**src/rtl/log_pkg.sv**
```systemverilog
// Shared constants and state encoding for the lead-one isolation stage.
// The optional result counters are enabled with the LOG_STATS_EN macro.
package log_pkg;

    localparam int DEF_WIDTH = 8;
    localparam int IDX_W     = $clog2(DEF_WIDTH);
    localparam int STAT_W    = 16;

    typedef enum logic [1:0] {
        IDLE = 2'd0,
        SCAN = 2'd1,
        DONE = 2'd2
    } state_e;

endpackage

```
**src/rtl/log_stats_cnt.sv**
```systemverilog
// Two wrapping result counters: all completed results and zero-input results.
// Only instantiated by lead_one_isolate when LOG_STATS_EN is defined.
module log_stats_cnt
    import log_pkg::*;
#(
    parameter int W = STAT_W
) (
    input  logic         clk,
    input  logic         rst,
    input  logic         inc,
    input  logic         inc_zero,
    output logic [W-1:0] total,
    output logic [W-1:0] zeros
);

    logic [W-1:0] total_q, total_d;
    logic [W-1:0] zeros_q, zeros_d;

    // Counters wrap naturally at all-ones.
    always_comb begin
        total_d = total_q;
        zeros_d = zeros_q;
        if (inc) begin
            total_d = total_q + W'(1);
        end
        if (inc_zero) begin
            zeros_d = zeros_q + W'(1);
        end
    end

    always_ff @(posedge clk or posedge rst) begin
        if (rst) begin
            total_q <= '0;
            zeros_q <= '0;
        end else begin
            total_q <= total_d;
            zeros_q <= zeros_d;
        end
    end

    assign total = total_q;
    assign zeros = zeros_q;

endmodule

```
**src/rtl/lead_one_isolate.sv**
```systemverilog
// Serial MSB-first scan that isolates the leading one of a value (feeds get_pow).
// Define LOG_STATS_EN to add the stat_total / stat_zeros result counters.
module lead_one_isolate
    import log_pkg::*;
#(
    parameter int WIDTH = DEF_WIDTH
) (
    input  logic              clk,
    input  logic              rst,
    input  logic              in_valid,
    output logic              in_ready,
    input  logic [WIDTH-1:0]  in_num,
    output logic              out_valid,
    input  logic              out_ready,
    output logic [WIDTH-1:0]  out_onehot,
    output logic              out_zero
`ifdef LOG_STATS_EN
    ,
    output logic [STAT_W-1:0] stat_total,
    output logic [STAT_W-1:0] stat_zeros
`endif
);

    localparam int IW = $clog2(WIDTH);

    // Handshakes: a transfer happens on a rising edge where valid && ready.
    // in_ready is high only in IDLE; out_valid is high only in DONE and holds
    // its data until out_ready.
    state_e           state_q, state_d;
    logic [WIDTH-1:0] num_q, num_d;
    logic [IW-1:0]    idx_q, idx_d;
    logic [WIDTH-1:0] onehot_q, onehot_d;
    logic             zero_q, zero_d;

    always_ff @(posedge clk or posedge rst) begin
        if (rst) begin
            state_q  <= IDLE;
            num_q    <= '0;
            idx_q    <= '0;
            onehot_q <= '0;
            zero_q   <= 1'b0;
        end else begin
            state_q  <= state_d;
            num_q    <= num_d;
            idx_q    <= idx_d;
            onehot_q <= onehot_d;
            zero_q   <= zero_d;
        end
    end

    always_comb begin
        state_d  = state_q;
        num_d    = num_q;
        idx_d    = idx_q;
        onehot_d = onehot_q;
        zero_d   = zero_q;
        case (state_q)
            IDLE: begin
                if (in_valid) begin
                    num_d   = in_num;
                    idx_d   = IW'(WIDTH - 1);
                    state_d = SCAN;
                end
            end
            SCAN: begin
                // One bit per cycle from the top; bit 0 clear means the value was zero.
                if (num_q[idx_q]) begin
                    onehot_d        = '0;
                    onehot_d[idx_q] = 1'b1;
                    zero_d          = 1'b0;
                    state_d         = DONE;
                end else if (idx_q != '0) begin
                    idx_d = idx_q - IW'(1);
                end else begin
                    onehot_d = '0;
                    zero_d   = 1'b1;
                    state_d  = DONE;
                end
            end
            DONE: begin
                if (out_ready) begin
                    state_d = IDLE;
                end
            end
            default: state_d = IDLE;
        endcase
    end

    always_comb begin
        in_ready   = (state_q == IDLE);
        out_valid  = (state_q == DONE);
        out_onehot = onehot_q;
        out_zero   = zero_q;
    end

`ifdef LOG_STATS_EN
    logic done_fire;
    assign done_fire = (state_q == DONE) && out_ready;

    log_stats_cnt #(.W(STAT_W)) u_stats (
        .clk      (clk),
        .rst      (rst),
        .inc      (done_fire),
        .inc_zero (done_fire && zero_q),
        .total    (stat_total),
        .zeros    (stat_zeros)
    );
`endif

endmodule

```
**config.mk**
```make
export PLATFORM = asap7
export DESIGN_NAME = lead_one_isolate
export DESIGN_NICKNAME = d
export VERILOG_FILES = /design/src/rtl/log_pkg.sv /design/src/rtl/log_stats_cnt.sv /design/src/rtl/lead_one_isolate.sv
export SDC_FILE = /design/constraint.sdc
export NUM_CORES = 1
export LEC_CHECK = 0
export ABC_AREA = 1
export BUFFER_PORTS_ARGS = -buffer_cell BUFx2_ASAP7_75t_R
export CORE_MARGIN = 1.2
export CORE_UTILIZATION = 45
export CORNER = BC
export CTS_CLUSTER_DIAMETER = 40
export DETAILED_ROUTE_END_ITERATION = 12
export PLACE_DENSITY_LB_ADDON = 0.2
export SLEW_MARGIN = 25
export SYNTH_ARGS = -nofsm -noshare
export SYNTH_HDL_FRONTEND = slang
export SYNTH_SLANG_ARGS = --single-unit
```
**constraint.sdc**
```tcl
# times in ps, capacitances in fF
create_clock -name clk -period 220 [get_ports clk]
set_clock_uncertainty 20 [all_clocks]
set_input_delay 11 -clock clk [delete_from_list [all_inputs] [get_ports clk]]
set_output_delay 11 -clock clk [all_outputs]
set_load 2 [all_outputs]
```
# Word-level counts from Yosys, hierarchy flattened
# Index checks and enable logic that the tools add are counted.
# totals
ff_bits	22
wordCells	41
inputBits	12
out_inout_bits	11
# op_classes
n_reduce_logical	8
add_sub_neg	1
n_mux	17
n_lt_le_gt_ge	2
n_eq_ne	8
# ops
cell	count
$mux 8	2
$mux 3	3
$mux 2	4
$ne 2x2->1 const B	4
$pmux 2 s3	1
$pmux 3 s2	1
$lt 3x4->1 const B	1
$mux 1	4
$reduce_and 2->1	2
$reduce_and 4->1	1
$bmux 1 s3	1
$demux 1 s3	1
$ge 3x1->1 const B	1
$ne 3x3->1 const B	1
$reduce_and 3->1	1
$reduce_bool 3->1	1
$sub 3x1->3 const B	1
$eq 2x1->1 const B	1
$eq 2x2->1 const B	1
$logic_not 2->1	1
$ne 2x1->1 const B	1
$reduce_bool 2->1	1
$logic_and 1x1->1	1

# Logic depth before layout (Yosys ltp)
# Gate-level depths: netlist (run 1).
# depth
ltp_word	5
depth_mapped	10
depth_no_buf	8

# Least setup slack after synthesis (run 1)
# Ideal clock, no wire load.
# synth_path
path_kind	reg-to-reg
startpoint	reg idx_q[0]
endpoint	reg zero_q, in the netlist out_zero
required_ps	184.9
n_path_buf	2
path_slack_ps	-11.5
stages_incl_launch_ff	11
arrival_ps	196.3
synth_period_minus_slack_ps	231.5
cell_sequence	DFFASRHQNx1 BUFx6f INVx4 BUFx12f NOR2x1 OAI21x1 AOI21x1 NOR2x2 AOI21x1 INVx2 AOI21x1
# synth_between
elab_chain_cells	4
elab_cells_between_ends	6
# synth_rtl
element	line	text
from (decl)	lead_one_isolate.sv:31	logic [IW-1:0] idx_q, idx_d;
from (signal assigned)	lead_one_isolate.sv:45	idx_q <= idx_d;
$bmux 1 s3	lead_one_isolate.sv:67	if (num_q[idx_q]) begin
$mux 1 (implied by the code)	lead_one_isolate.sv:67	
$ne 2x2->1 (no source line)	-	
$reduce_and 2->1 (no source line)	-	
to (signal assigned)	lead_one_isolate.sv:47	zero_q <= zero_d;
to (decl)	lead_one_isolate.sv:33	logic zero_q, zero_d;
# Parallel ways exist; a longest one is shown, timed or not. The select of a mux whose other input is x is not followed.
# A chain may end at the register's enable or synchronous reset.

# Final worst setup path (run 1)
# layout_path
startpoint	reg idx_q[0]
endpoint	reg onehot_q[7], in the netlist out_onehot[7]
# layout_between
elab_chain_cells	5
elab_cells_between_ends	11
# layout_rtl
element	line	text
$lt 3x4->1 (implied by the code) / $ge 3x1->1 (equally long branches)	lead_one_isolate.sv:69	onehot_d[idx_q] = 1'b1;
$logic_and 1x1->1 (implied by the code)	lead_one_isolate.sv:69	
$mux 1 (implied by the code)	lead_one_isolate.sv:69	
$demux 1 s3	lead_one_isolate.sv:69	
$mux 8	lead_one_isolate.sv:67	
to (signal assigned)	lead_one_isolate.sv:46	onehot_q <= onehot_d;
to (decl)	lead_one_isolate.sv:32	logic [WIDTH-1:0] onehot_q, onehot_d;
# Parallel ways exist; a longest one is shown, timed or not. The select of a mux whose other input is x is not followed.

==> results of run 1 <==
==> sequential cells by signal, indices dropped and copies added, names as in the netlist <==
signal,flops
idx_q,3
num_q,8
state_q,2
out_zero,1
out_onehot,8
==> worst reg2reg max path, stage delays in order, from the launching register on <==
cell,delay [ps]
DFFASRHQNx1,47
BUFx3,19
INVx5,10
NOR2x2,9
OAI21x1,15
AOI21x1,16
BUFx3,21
NOR3x1,11
BUFx6f,18
OAI21x1,9
NAND2x1,9
==> cells in the mapped netlist <==
cell type,instances,area (um^2)
NOR3x1,2,0.321
NOR2x2,1,0.146
BUFx2,4,0.292
INVx1,17,0.744
NAND2x1,28,2.45
BUFx12f,1,0.262
INVx2,2,0.117
DFFASRHQNx1,22,8.34
AND3x1,7,0.612
OAI21x1,16,1.87
AOI21x1,6,0.700
TIEHIx1,1,0.0437
NOR2x1,18,1.57
INVx4,1,0.0875
AO21x1,10,0.875
AND2x2,3,0.262
BUFx6f,1,0.146
==> logic make-up after synthesis <==
kind of cell,after synthesis
and+or+nand+nor,59
AOI/OAI and AO/OA,32
buffers and inverters,26
DFF,22
other,1
==> stage by stage <==
| step | setup TNS [ps] | cell area, um^2 | std cells |
|---|---|---|---|
| floorplan | -92.4 | 19.8 | 161 |
| global placement | 0 | 23.1 | 234 |
| detailed placement | 0 | 23.1 | 234 |
| CTS | 0 | 25.7 | 269 |
| global route | -22.7 | 26.0 | 272 |
| finish | 0 | 26.0 | 272 |
==> cell type report <==
cell class	count	area [um^2]	area share [%]
tie cells	22	0.962	3.70
well taps	46	1.34	5.15
clock buffers	3	0.219	0.840
flip-flops and latches	22	8.34	32.0
multi-input cells	91	8.92	34.3
repair buffers	68	5.28	20.3
inverters	20	0.962	3.70
==> layer usage <==
metal / track usage [%] / up-vias / part of all wire (%)
M4: 1.84 / 15 / 6.3
M1: - / 584 / -
M3: 12.3 / 43 / 54
M2: 11.1 / 729 / 36
M7: 0 / - / 0
M6: 0 / 0 / 0
M5: 2.19 / 0 / 3.8
==> worst max-delay path by stage <==
stage | endpoint | slack [ps]
finish | out_onehot[7] | 5
floorplan | state_q[1] | -10
detailed placement | out_onehot[2] | 3
CTS | out_onehot[2] | 5
global route | out_onehot[2] | -4
global placement | out_onehot[4] | 6
==> power breakdown <==
| group | switching, uW | leakage [uW] | internal (uW) |
|---|---|---|---|
| combinational | 396 | 0.00990 | 295 |
| clock | 43.8 | 0.000130 | 18.8 |
| sequential | 58.4 | 0.00243 | 249 |
| total | 498 | 0.0125 | 563 |
==> timing repair <==
item / CTS / global route
cloned: 0 / 0
setup buffers: 1 / 2
hold endpoints to repair: 35 / 1
endpoints found under the setup margin: 5 / 8
pin swaps: 0 / 13
gates resized for setup: 0 / 2
hold buffers: 31 / 1
==> metrics.md, run 1 <==
| Metric | Value |
|---|---|
| Total CTS buffers | `3` |
| Synth Warn # | `1` |
| Clock root buffer master | `BUFx2` |
| Ports | `23` |
| Final min period | `around 210 ps` |
| Seq cells post-synth | `22` |
| M4 wire len | `around 20 um` |
| Post-synthesis cell type count | `17` |
| CP max-delay cell | `DFFASRHQNx1` |
| First-pass GRT wire length | `roughly 580 um` |
| CP startpoint | `idx_q[0]` |
| Post-synthesis xor/xnor area fraction | `0%` |
| CTS sink count | `22` |
| Reg2Reg Setup Slack | `around 5.4 ps` |
| Die X | `roughly 9 um` |
| CP top delay family | `buffers and inverters` |
| Reg2reg end | `out_onehot[7]` |
| Slew Viols, Final | `0` |
| Commonest non-fill, non-tap cell in the layout | `BUFx2` |
| Nets | `240` |
| Post-Route Utilization | `about two thirds` |
| Fmax | `roughly 4.7 GHz` |
| Simple-gate share of the synthesized area | `28.5%` |
| Crit path DAT | `around 220 ps` |
| Maxcap violations | `0` |
| Worst endpoint required time | `roughly 220 ps` |
| Adder-cell share of the synthesized area | `0%` |
| Worst hold path type | `input port to flip-flop` |
| Die H | `~9 um` |
| Worst hold margin | `between 1 and 1.5 ps` |
| Detailed placement HPWL | `238 um` |
| Fill count | `226` |
| Post-synthesis compound-gate area fraction | `a little under a fifth` |
| Worst slew pin tran | `133 ps` |
| Layout area overhead | `38.2%` |
| Worst setup path class | `flip-flop to flip-flop` |
| Critical path cell sequence | `BUFx3 > INVx5 > NOR2x2 > OAI21x1 > AOI21x1 > BUFx3 > NOR3x1 > BUFx6f > OAI21x1 > NAND2x1` |
| FF-to-FF path depth | `10` |
| Final WS setup | `5.40 ps` |
| Core Area | `about 40 um^2` |
| Crit path largest cell delay | `47 ps` |
| Share of cells above drive strength 1 | `35.4%` |
| Leak | `approximately 0.012 uW` |
| CTS tree | `built` |
| Hold endpoint | `num_q[1]` |
| Post-Route WL | `319 um` |
| H-tree levels | `1` |
| Rel. slew slack | `between 50% and 60%` |
| Maximum fanout along the worst path | `8` |
| Antenna cells | `0` |
| Drc violations | `0` |
| Crit path buf inv count | `4` |
| Via count | `roughly 1,400` |
| Register area share after synthesis | `44.3%` |
| Highest-count cells in the layout ignoring fill and taps | `BUFx2 (57), NAND2x1 (28), DFFASRHQNx1 (22), TIEHIx1 (22), INVx1 (17)` |
| Hold path cells | `5` |
| Pwr dens | `40,800 mW/mm^2` |
| CTS clk-pin slew, worst paths | `about 26 ps` |
| Routed M2 length | `115 um` |
| HP Start | `in_num[1]` |
| Final worst-path cycle share | `between 90% and 100%` |
| Syn Std Cell Area | `roughly 19 um^2` |
| Largest family of logic cells by synthesized area | `simple AND/OR/NAND/NOR gates` |
| Max Buffers Root-to-Sink | `2` |
| Pre-CTS setup slack | `2.83 ps` |
| All-Layer GR Usage | `around 5.7%` |
| Status | `completed` |
| Total design power | `between 1000 and 1500 uW` |
| M3 wire length | `~170 um` |
| RSZ-0062 raised after global routing | `true` |
| Clock Latency Late Sink | `35 ps` |
| Worst flop-to-flop path startpoint | `idx_q[0]` |
| Vias in the first global route | `approximately 1,400` |
| DR iter-0 viols | `13` |
| Initial core utilization | `about 47%` |
| Crit end category | `flip-flop` |
| PortBufs | `22` |
| Setup crit start kind | `flip-flop` |
| Pre-antenna DRT Iters | `4` |
| Drt wl/cell | `1.17 um` |
| Post-synthesis cell count | `140` |
| Largest net degree at the start of global routing | `23` |
| Die Area | `a little under 80 um^2` |
| Crit path depth | `10` |
| # rows | `23` |
| GPL Wtd Cong | `roughly 0.48` |
| Final Setup Violations | `0` |
| Final Hold Fails | `0` |
| Grt ovf | `0` |
| Peak VDD IR | `~11 mV` |
| Avg Inst Size Synth | `roughly 0.13 um^2` |
| Via-per-instance ratio | `approximately 5` |
| Post-DRT Antenna Nets | `0` |
Power figures use the tool's default switching activity.
==> inputs of run 2 (changes only) <==
Settings changed: ABC_AREA 1 to 0, CORE_ASPECT_RATIO set to 1.1, REMOVE_ABC_BUFFERS set to 1.
==> metrics.md, run 2 <==
| Metric | Value |
|---|---|
| Commonest non-fill, non-tap cell in the layout | `BUFx2` |
| Clk pwr share | `10.8% (+4.9 points)` |
| Asr flop ratio synth | `100% (unchanged)` |
| Seq cells post-synth | `22 (unchanged)` |
| Crit path buf inv count | `1 (-3)` |
| Final instance area | `23.5 um^2 (-9.9%)` |
| Synth cell count leaders | `DFFASRHQNx1 (22), INVx1 (19), NAND2x1 (11), OA21x2 (11), AO21x2 (7)` |
| Status | `completed` |
| Syn Std Cell Area | `16.9 um^2 (-10%)` |
| Switch share | `39.1% (-7.8 points)` |
| Highest-count cells in the layout ignoring fill and taps | `BUFx2 (55), DFFASRHQNx1 (22), TIEHIx1 (22)` |
| Post-synthesis cell count | `117 (-16%)` |
| Fmax | `4.74 GHz (+1.6%)` |
| Slew Viols, Final | `0 (unchanged)` |
| Via-per-instance ratio | `5.59 (+11%)` |
| # rows | `23 (unchanged)` |
| Non-Filler Instances | `241 (-11%)` |
| PortBufs | `22 (unchanged)` |
| CP startpoint | `idx_q[0]` |
| Largest net degree at the start of global routing | `23 (unchanged)` |
| Register area share after synthesis | `49.4% (+5.1 points)` |
| Worst flop-to-flop path startpoint | `idx_q[0]` |
| Pint | `479 uW (-15%)` |
| Total CTS buffers | `3 (unchanged)` |
| Die X | `8.24 um (-7.1%)` |
| Fill count | `201 (-11%)` |
| Die H | `8.82 um (-0.51%)` |
| Post-Route WL | `324 um (+1.6%)` |
| Post-synthesis compound-gate area fraction | `25.2% (+6.9 points)` |
| Maxcap violations | `0 (unchanged)` |
| Die Area | `72.7 um^2 (-7.6%)` |
| CP top delay family | `compound AO/OA/AOI/OAI gates` |
| Sw Pwr | `308 uW (-38%)` |
| GPL Wtd Cong | `0.468 (-1.7%)` |
| Total design power | `787 uW (-26%)` |
| Drc violations | `0 (unchanged)` |
| CTS tree | `built` |
| Dpl cell area | `20.8 um^2 (-10%)` |
| CTS clk-pin slew, worst paths | `27 ps (about the same)` |
| RSZ-0062 raised after global routing | `false` |
| Area fraction of the dominant cell type after synthesis | `49.4% (+5.1 points)` |
| Antenna cells | `0 (unchanged)` |
| Clock Latency Late Sink | `35 ps (about the same)` |
| Final Hold Fails | `0 (unchanged)` |
| Final min period | `211 ps (-3.44 ps)` |
| Grt ovf | `0 (unchanged)` |
| Largest family of logic cells by synthesized area | `compound AO/OA/AOI/OAI gates` |
| Most common cell in the netlist | `DFFASRHQNx1` |
| Leak | `0.0115 uW (-7.7%)` |
| Pwr dens | `33,600 mW/mm^2 (-18%)` |
| Clock root buffer master | `BUFx2` |
| Synth Warn # | `1 (unchanged)` |
| Multi-input logic area | `7.25 um^2 (-19%)` |
| Maximum fanout along the worst path | `8 (unchanged)` |
| Share of cells above drive strength 1 | `49.2% (+14 points)` |
| Pre-antenna DRT Iters | `3 (-1)` |
| Top cells by area, synth | `DFFASRHQNx1 (49%), OA21x2 (6.6%), NAND2x1 (5.7%), INVx1 (4.9%), AO21x2 (4.2%)` |
| All-Layer GR Usage | `5.81% (+0.14 points)` |
| Drt wl/cell | `1.34 um (+15%)` |
| Post-placement cell count | `206 (-12%)` |
| Post-synthesis xor/xnor area fraction | `0% (unchanged)` |
| CP max-delay cell | `DFFASRHQNx1` |
| Ports | `23 (unchanged)` |
| Rel. slew slack | `58.0% (-0.50 points)` |
| Core Area | `35.9 um^2 (-10%)` |
| Post-DRT Antenna Nets | `0 (unchanged)` |
| Sequential Power Share | `33.4% (+4.4 points)` |
| CTS sink count | `22 (unchanged)` |
| Vias in the first global route | `1,301 (-6.4%)` |
| Leading area contributor after synthesis | `DFFASRHQNx1` |
| Worst endpoint required time | `224 ps (+2 ps)` |
| Crit path DAT | `215 ps (-2 ps)` |
| Combinational fraction of design power | `55.7% (-9.4 points)` |
| Max Buffers Root-to-Sink | `2 (unchanged)` |
| Crit end category | `flip-flop` |
| Avg Inst Size Synth | `0.144 um^2 (+7.3%)` |
| Initial core utilization | `47.1% (-0.15 points)` |
| Worst hold path type | `input port to flip-flop` |
| First-pass GRT wire length | `558 um (-3.8%)` |
| Via count | `1,347 (-1.8%)` |
| Post-Route Utilization | `65.4% (+0.16 points)` |
| Setup crit start kind | `flip-flop` |
| Crit path largest cell delay | `58 ps (+11 ps)` |
| Worst hold margin | `2.26 ps (+0.778 ps)` |
| Post-synthesis cell type count | `24 (+7)` |
| Adder-cell share of the synthesized area | `0% (unchanged)` |
| Layout area overhead | `38.9%` |
| HP Start | `in_num[0]` |
| Detailed placement HPWL | `231 um (-2.9%)` |
| Register cell area after layout | `8.34 um^2 (unchanged)` |
| Critical path cell sequence | `INVx2 > OA211x2 > OA21x2 > OAI21x1 > AO21x2` |
| Final Setup Violations | `0 (unchanged)` |
| Worst setup path class | `flip-flop to flip-flop` |
| Peak VDD IR | `17.1 mV (+52%)` |
| DR iter-0 viols | `19 (+6)` |
| Final worst-path cycle share | `96.0% (-1.6 points)` |
| Worst slew pin tran | `135 ps (+1.61 ps)` |
| H-tree levels | `1 (unchanged)` |
| Top FF cell, synth | `DFFASRHQNx1` |
| Simple-gate share of the synthesized area | `17.7% (-11 points)` |
| Nets | `208 (-13%)` |
==> run 2: power groups by stage <==
stage / sequential [uW] / combinational (uW) / clock (uW)
finish: 263 / 439 / 85.3
global route: 268 / 460 / 90.7
CTS: 264 / 432 / 86.3
detailed placement: 269 / 391 / 0
global placement: 269 / 386 / 0
floorplan: 278 / 301 / 0
==> run 2: stage by stage <==
stage	setup TNS, ps	setup slack, ps
floorplan	-4.89	-0.699
global placement	0	11.9
detailed placement	0	7.67
CTS	0	3.99
global route	0	1.85
finish	0	8.85
==> run 2: logic make-up after synthesis <==
kind of cell,Yosys count
and+or+nand+nor,31
other,1
buffers and inverters,24
AOI/OAI and AO/OA,39
DFF,22
==> run 2: worst reg2reg max path, stage by stage (launching register included) <==
cell         delay (ps)
DFFASRHQNx1          58
INVx2                16
OA211x2              33
OA21x2               26
OAI21x1              26
AO21x2               22
==> run 2: timing repair <==
action | CTS | global route
setup endpoints to repair | 0 | 5
setup buffers | 0 | 1
gates resized for setup | 0 | 0
hold buffers | 30 | 0
endpoints found under the hold margin | 33 | 0
==> run 2: per-layer routing <==
layer  share of wire, %  wire (um)  global-route usage (%)  up-vias
M1                    -          -                       -      538
M2                   35        115                    11.4      740
M3                   52        169                    12.5       55
M4                  8.0         26                    2.22       14
M5                  3.7         12                    2.18        0
M6                    0          0                       0        0
M7                    0          0                       0        -
==> run 2: path summary, 6_finish.rpt <==
check,end,slack (ps),cells past startpoint
max,out_onehot[3],9,5
min,num_q[0],2,5
max reg2reg,out_onehot[3],9,5
min reg2reg,out_onehot[1],20,1
max in group asynchronous,out_zero,149,4
min in group asynchronous,num_q[5],9,4
==> run 2: final cells by class <==
cell class	count	area share, %
tap	46	5.72
inverter	20	3.79
multi-input combinational	70	30.9
tie	22	4.10
timing repair buffer	57	18.3
clock buffer	4	1.68
sequential	22	35.6
==> inputs of run 3 (changes only) <==
Settings changed: REMOVE_ABC_BUFFERS 1 to not set.
==> metrics.md, run 3 (synthesis gave the netlist of run 2 again) <==
| Metric | Value |
|---|---|
| Worst setup path class | `flip-flop to flip-flop` |
| Pwr dens | `33,400 mW/mm^2 (-0.44%)` |
| Vias in the first global route | `1,270 (-2.4%)` |
| Layout area overhead | `38.1%` |
| H-tree levels | `1 (unchanged)` |
| CP top delay family | `compound AO/OA/AOI/OAI gates` |
| Post-Route Setup TNS | `0 ps (unchanged)` |
| Worst slew pin tran | `134 ps (-0.762 ps)` |
| Leak | `0.0113 uW (-1.5%)` |
| CP max-delay cell | `DFFASRHQNx1` |
| PostCTS Resize Cnt | `0 (unchanged)` |
| Final WS setup | `8.61 ps (-0.239 ps)` |
| Core Area | `35.9 um^2 (unchanged)` |
| CTS sink count | `22 (unchanged)` |
| Critical path destination | `out_onehot[4]` |
| PortBufs | `22 (unchanged)` |
| Maximum fanout along the worst path | `9 (+1)` |
| All-Layer GR Usage | `5.81% (about the same)` |
| CP startpoint | `idx_q[1]` |
| Post-DRT Antenna Nets | `0 (unchanged)` |
| DR iter-0 viols | `29 (+10)` |
| Drc violations | `0 (unchanged)` |
| CTS Hold Bufs | `30 (unchanged)` |
| Die H | `8.82 um (unchanged)` |
| Total CTS buffers | `3 (unchanged)` |
| Peak VDD IR | `18.4 mV (+7.6%)` |
| Clock Latency Late Sink | `35 ps (about the same)` |
| CTS tree | `built` |
| Final Setup Violations | `0 (unchanged)` |
| Worst hold path type | `input port to flip-flop` |
| Share of cells above drive strength 1 | `49.0% (-0.26 points)` |
| RSZ-0062 raised after global routing | `false` |
| Fill count | `192 (-4.5%)` |
| Worst endpoint required time | `224 ps (about the same)` |
| Die X | `8.24 um (unchanged)` |
| Setup crit start kind | `flip-flop` |
| Final worst-path cycle share | `96.1% (+0.11 points)` |
| Via count | `1,359 (+0.89%)` |
| Critical path cell sequence | `BUFx3 > OA21x2 > OA21x2 > OAI21x1 > AO21x2` |
| Reg2Reg Setup Slack | `9 ps (about the same)` |
| Reg2reg end | `out_onehot[4]` |
| Antenna cells | `0 (unchanged)` |
| Pre-CTS setup slack | `13.8 ps (+6.10 ps)` |
| First-pass GRT wire length | `551 um (-1.3%)` |
| Ports | `23 (unchanged)` |
| Nets | `207 (-0.48%)` |
| Status | `completed` |
| CP dominant cell by count | `OA21x2` |
| Crit path buf inv count | `1 (unchanged)` |
| Crit path largest cell delay | `63 ps (+5 ps)` |
| Pre-antenna DRT Iters | `3 (unchanged)` |
| Final Hold Fails | `0 (unchanged)` |
| Detailed placement HPWL | `232 um (+0.35%)` |
| GPL Wtd Cong | `0.457 (-2.4%)` |
| Final min period | `211 ps (+0.239 ps)` |
| Worst flop-to-flop path startpoint | `idx_q[1]` |
| # rows | `23 (unchanged)` |
| Rel. slew slack | `58.2% (+0.24 points)` |
| FF-to-FF path depth | `5 (unchanged)` |
| Via-per-instance ratio | `5.66 (+1.3%)` |
| Crit path depth | `5 (unchanged)` |
| Maxcap violations | `0 (unchanged)` |
| Largest net degree at the start of global routing | `23 (unchanged)` |
| Multi-input logic area | `7.25 um^2 (unchanged)` |
| Fmax | `4.73 GHz (-0.11%)` |
| Post-Route WL | `327 um (+0.93%)` |
| Post-CTS Setup Repair Bufs | `0 (unchanged)` |
| Drt wl/cell | `1.36 um (+1.3%)` |
| CTS clk-pin slew, worst paths | `27 ps (about the same)` |
| Slew Viols, Final | `0 (unchanged)` |
| Highest-count cells in the layout ignoring fill and taps | `BUFx2 (55), DFFASRHQNx1 (22), TIEHIx1 (22)` |
| Crit path DAT | `215 ps (about the same)` |
| Clock root buffer master | `BUFx2` |
| Register cell area after layout | `8.34 um^2 (unchanged)` |
| Grt ovf | `0 (unchanged)` |
| Crit end category | `flip-flop` |
| Initial core utilization | `47.1% (unchanged)` |
| Die Area | `72.7 um^2 (unchanged)` |
| Max Buffers Root-to-Sink | `2 (unchanged)` |
| Commonest non-fill, non-tap cell in the layout | `BUFx2` |
-- run 3: layout make-up --
class                      instances  share of cell area (%)
multi-input combinational         70                    31.1
clock buffer                       4                    1.69
tap                               46                    5.75
inverter                          20                    3.81
timing repair buffer              56                    17.8
tie                               22                    4.13
sequential                        22                    35.8
-- run 3: power breakdown --
group	total [uW]	internal [uW]	leakage (uW)	switching (uW)
clock network	84.8	39.0	0.000283	45.7
registers	267	226	0.00255	41.3
logic	427	207	0.00850	220
total	779	472	0.0113	307
-- run 3: per-layer routing --
layer  share of wire, %  up-vias  track usage, %  wire length [um]
M1                    -      536               -                 -
M2                   36      756            10.9               119
M3                   52       54            13.0               171
M4                  6.7       13            1.99                22
M5                  4.0        0            2.23                13
M6                    0        0               0                 0
M7                    0        -               0                 0
-- run 3: worst min path at each step --
stage,to,depth (start not counted),from
final,num_q[1],5,in_num[1]
after global placement,num_q[1],2,in_num[1]
after global routing,num_q[1],5,in_num[1]
after floorplan,num_q[6],1,in_num[6]
after CTS,state_q[1],6,out_ready
after detailed placement,num_q[1],2,in_num[1]
-- run 3: stage by stage --
stage	hold WS (ps)	instances	utilization, %	total power (uW)	instance area, um^2
floorplan	-4.12	138	-	593	17.8
global placement	7.36	206	57.8	653	20.7
detailed placement	7.46	206	57.8	656	20.7
CTS	1.58	240	65.0	781	23.3
global route	1.44	240	65.0	809	23.3
finish	2.69	240	65.0	779	23.3
-- run 3: worst register-to-register path, stage by stage (launching register included) --
cell	delay, ps
DFFASRHQNx1	63
BUFx3	27
OA21x2	20
OA21x2	21
OAI21x1	27
AO21x2	23
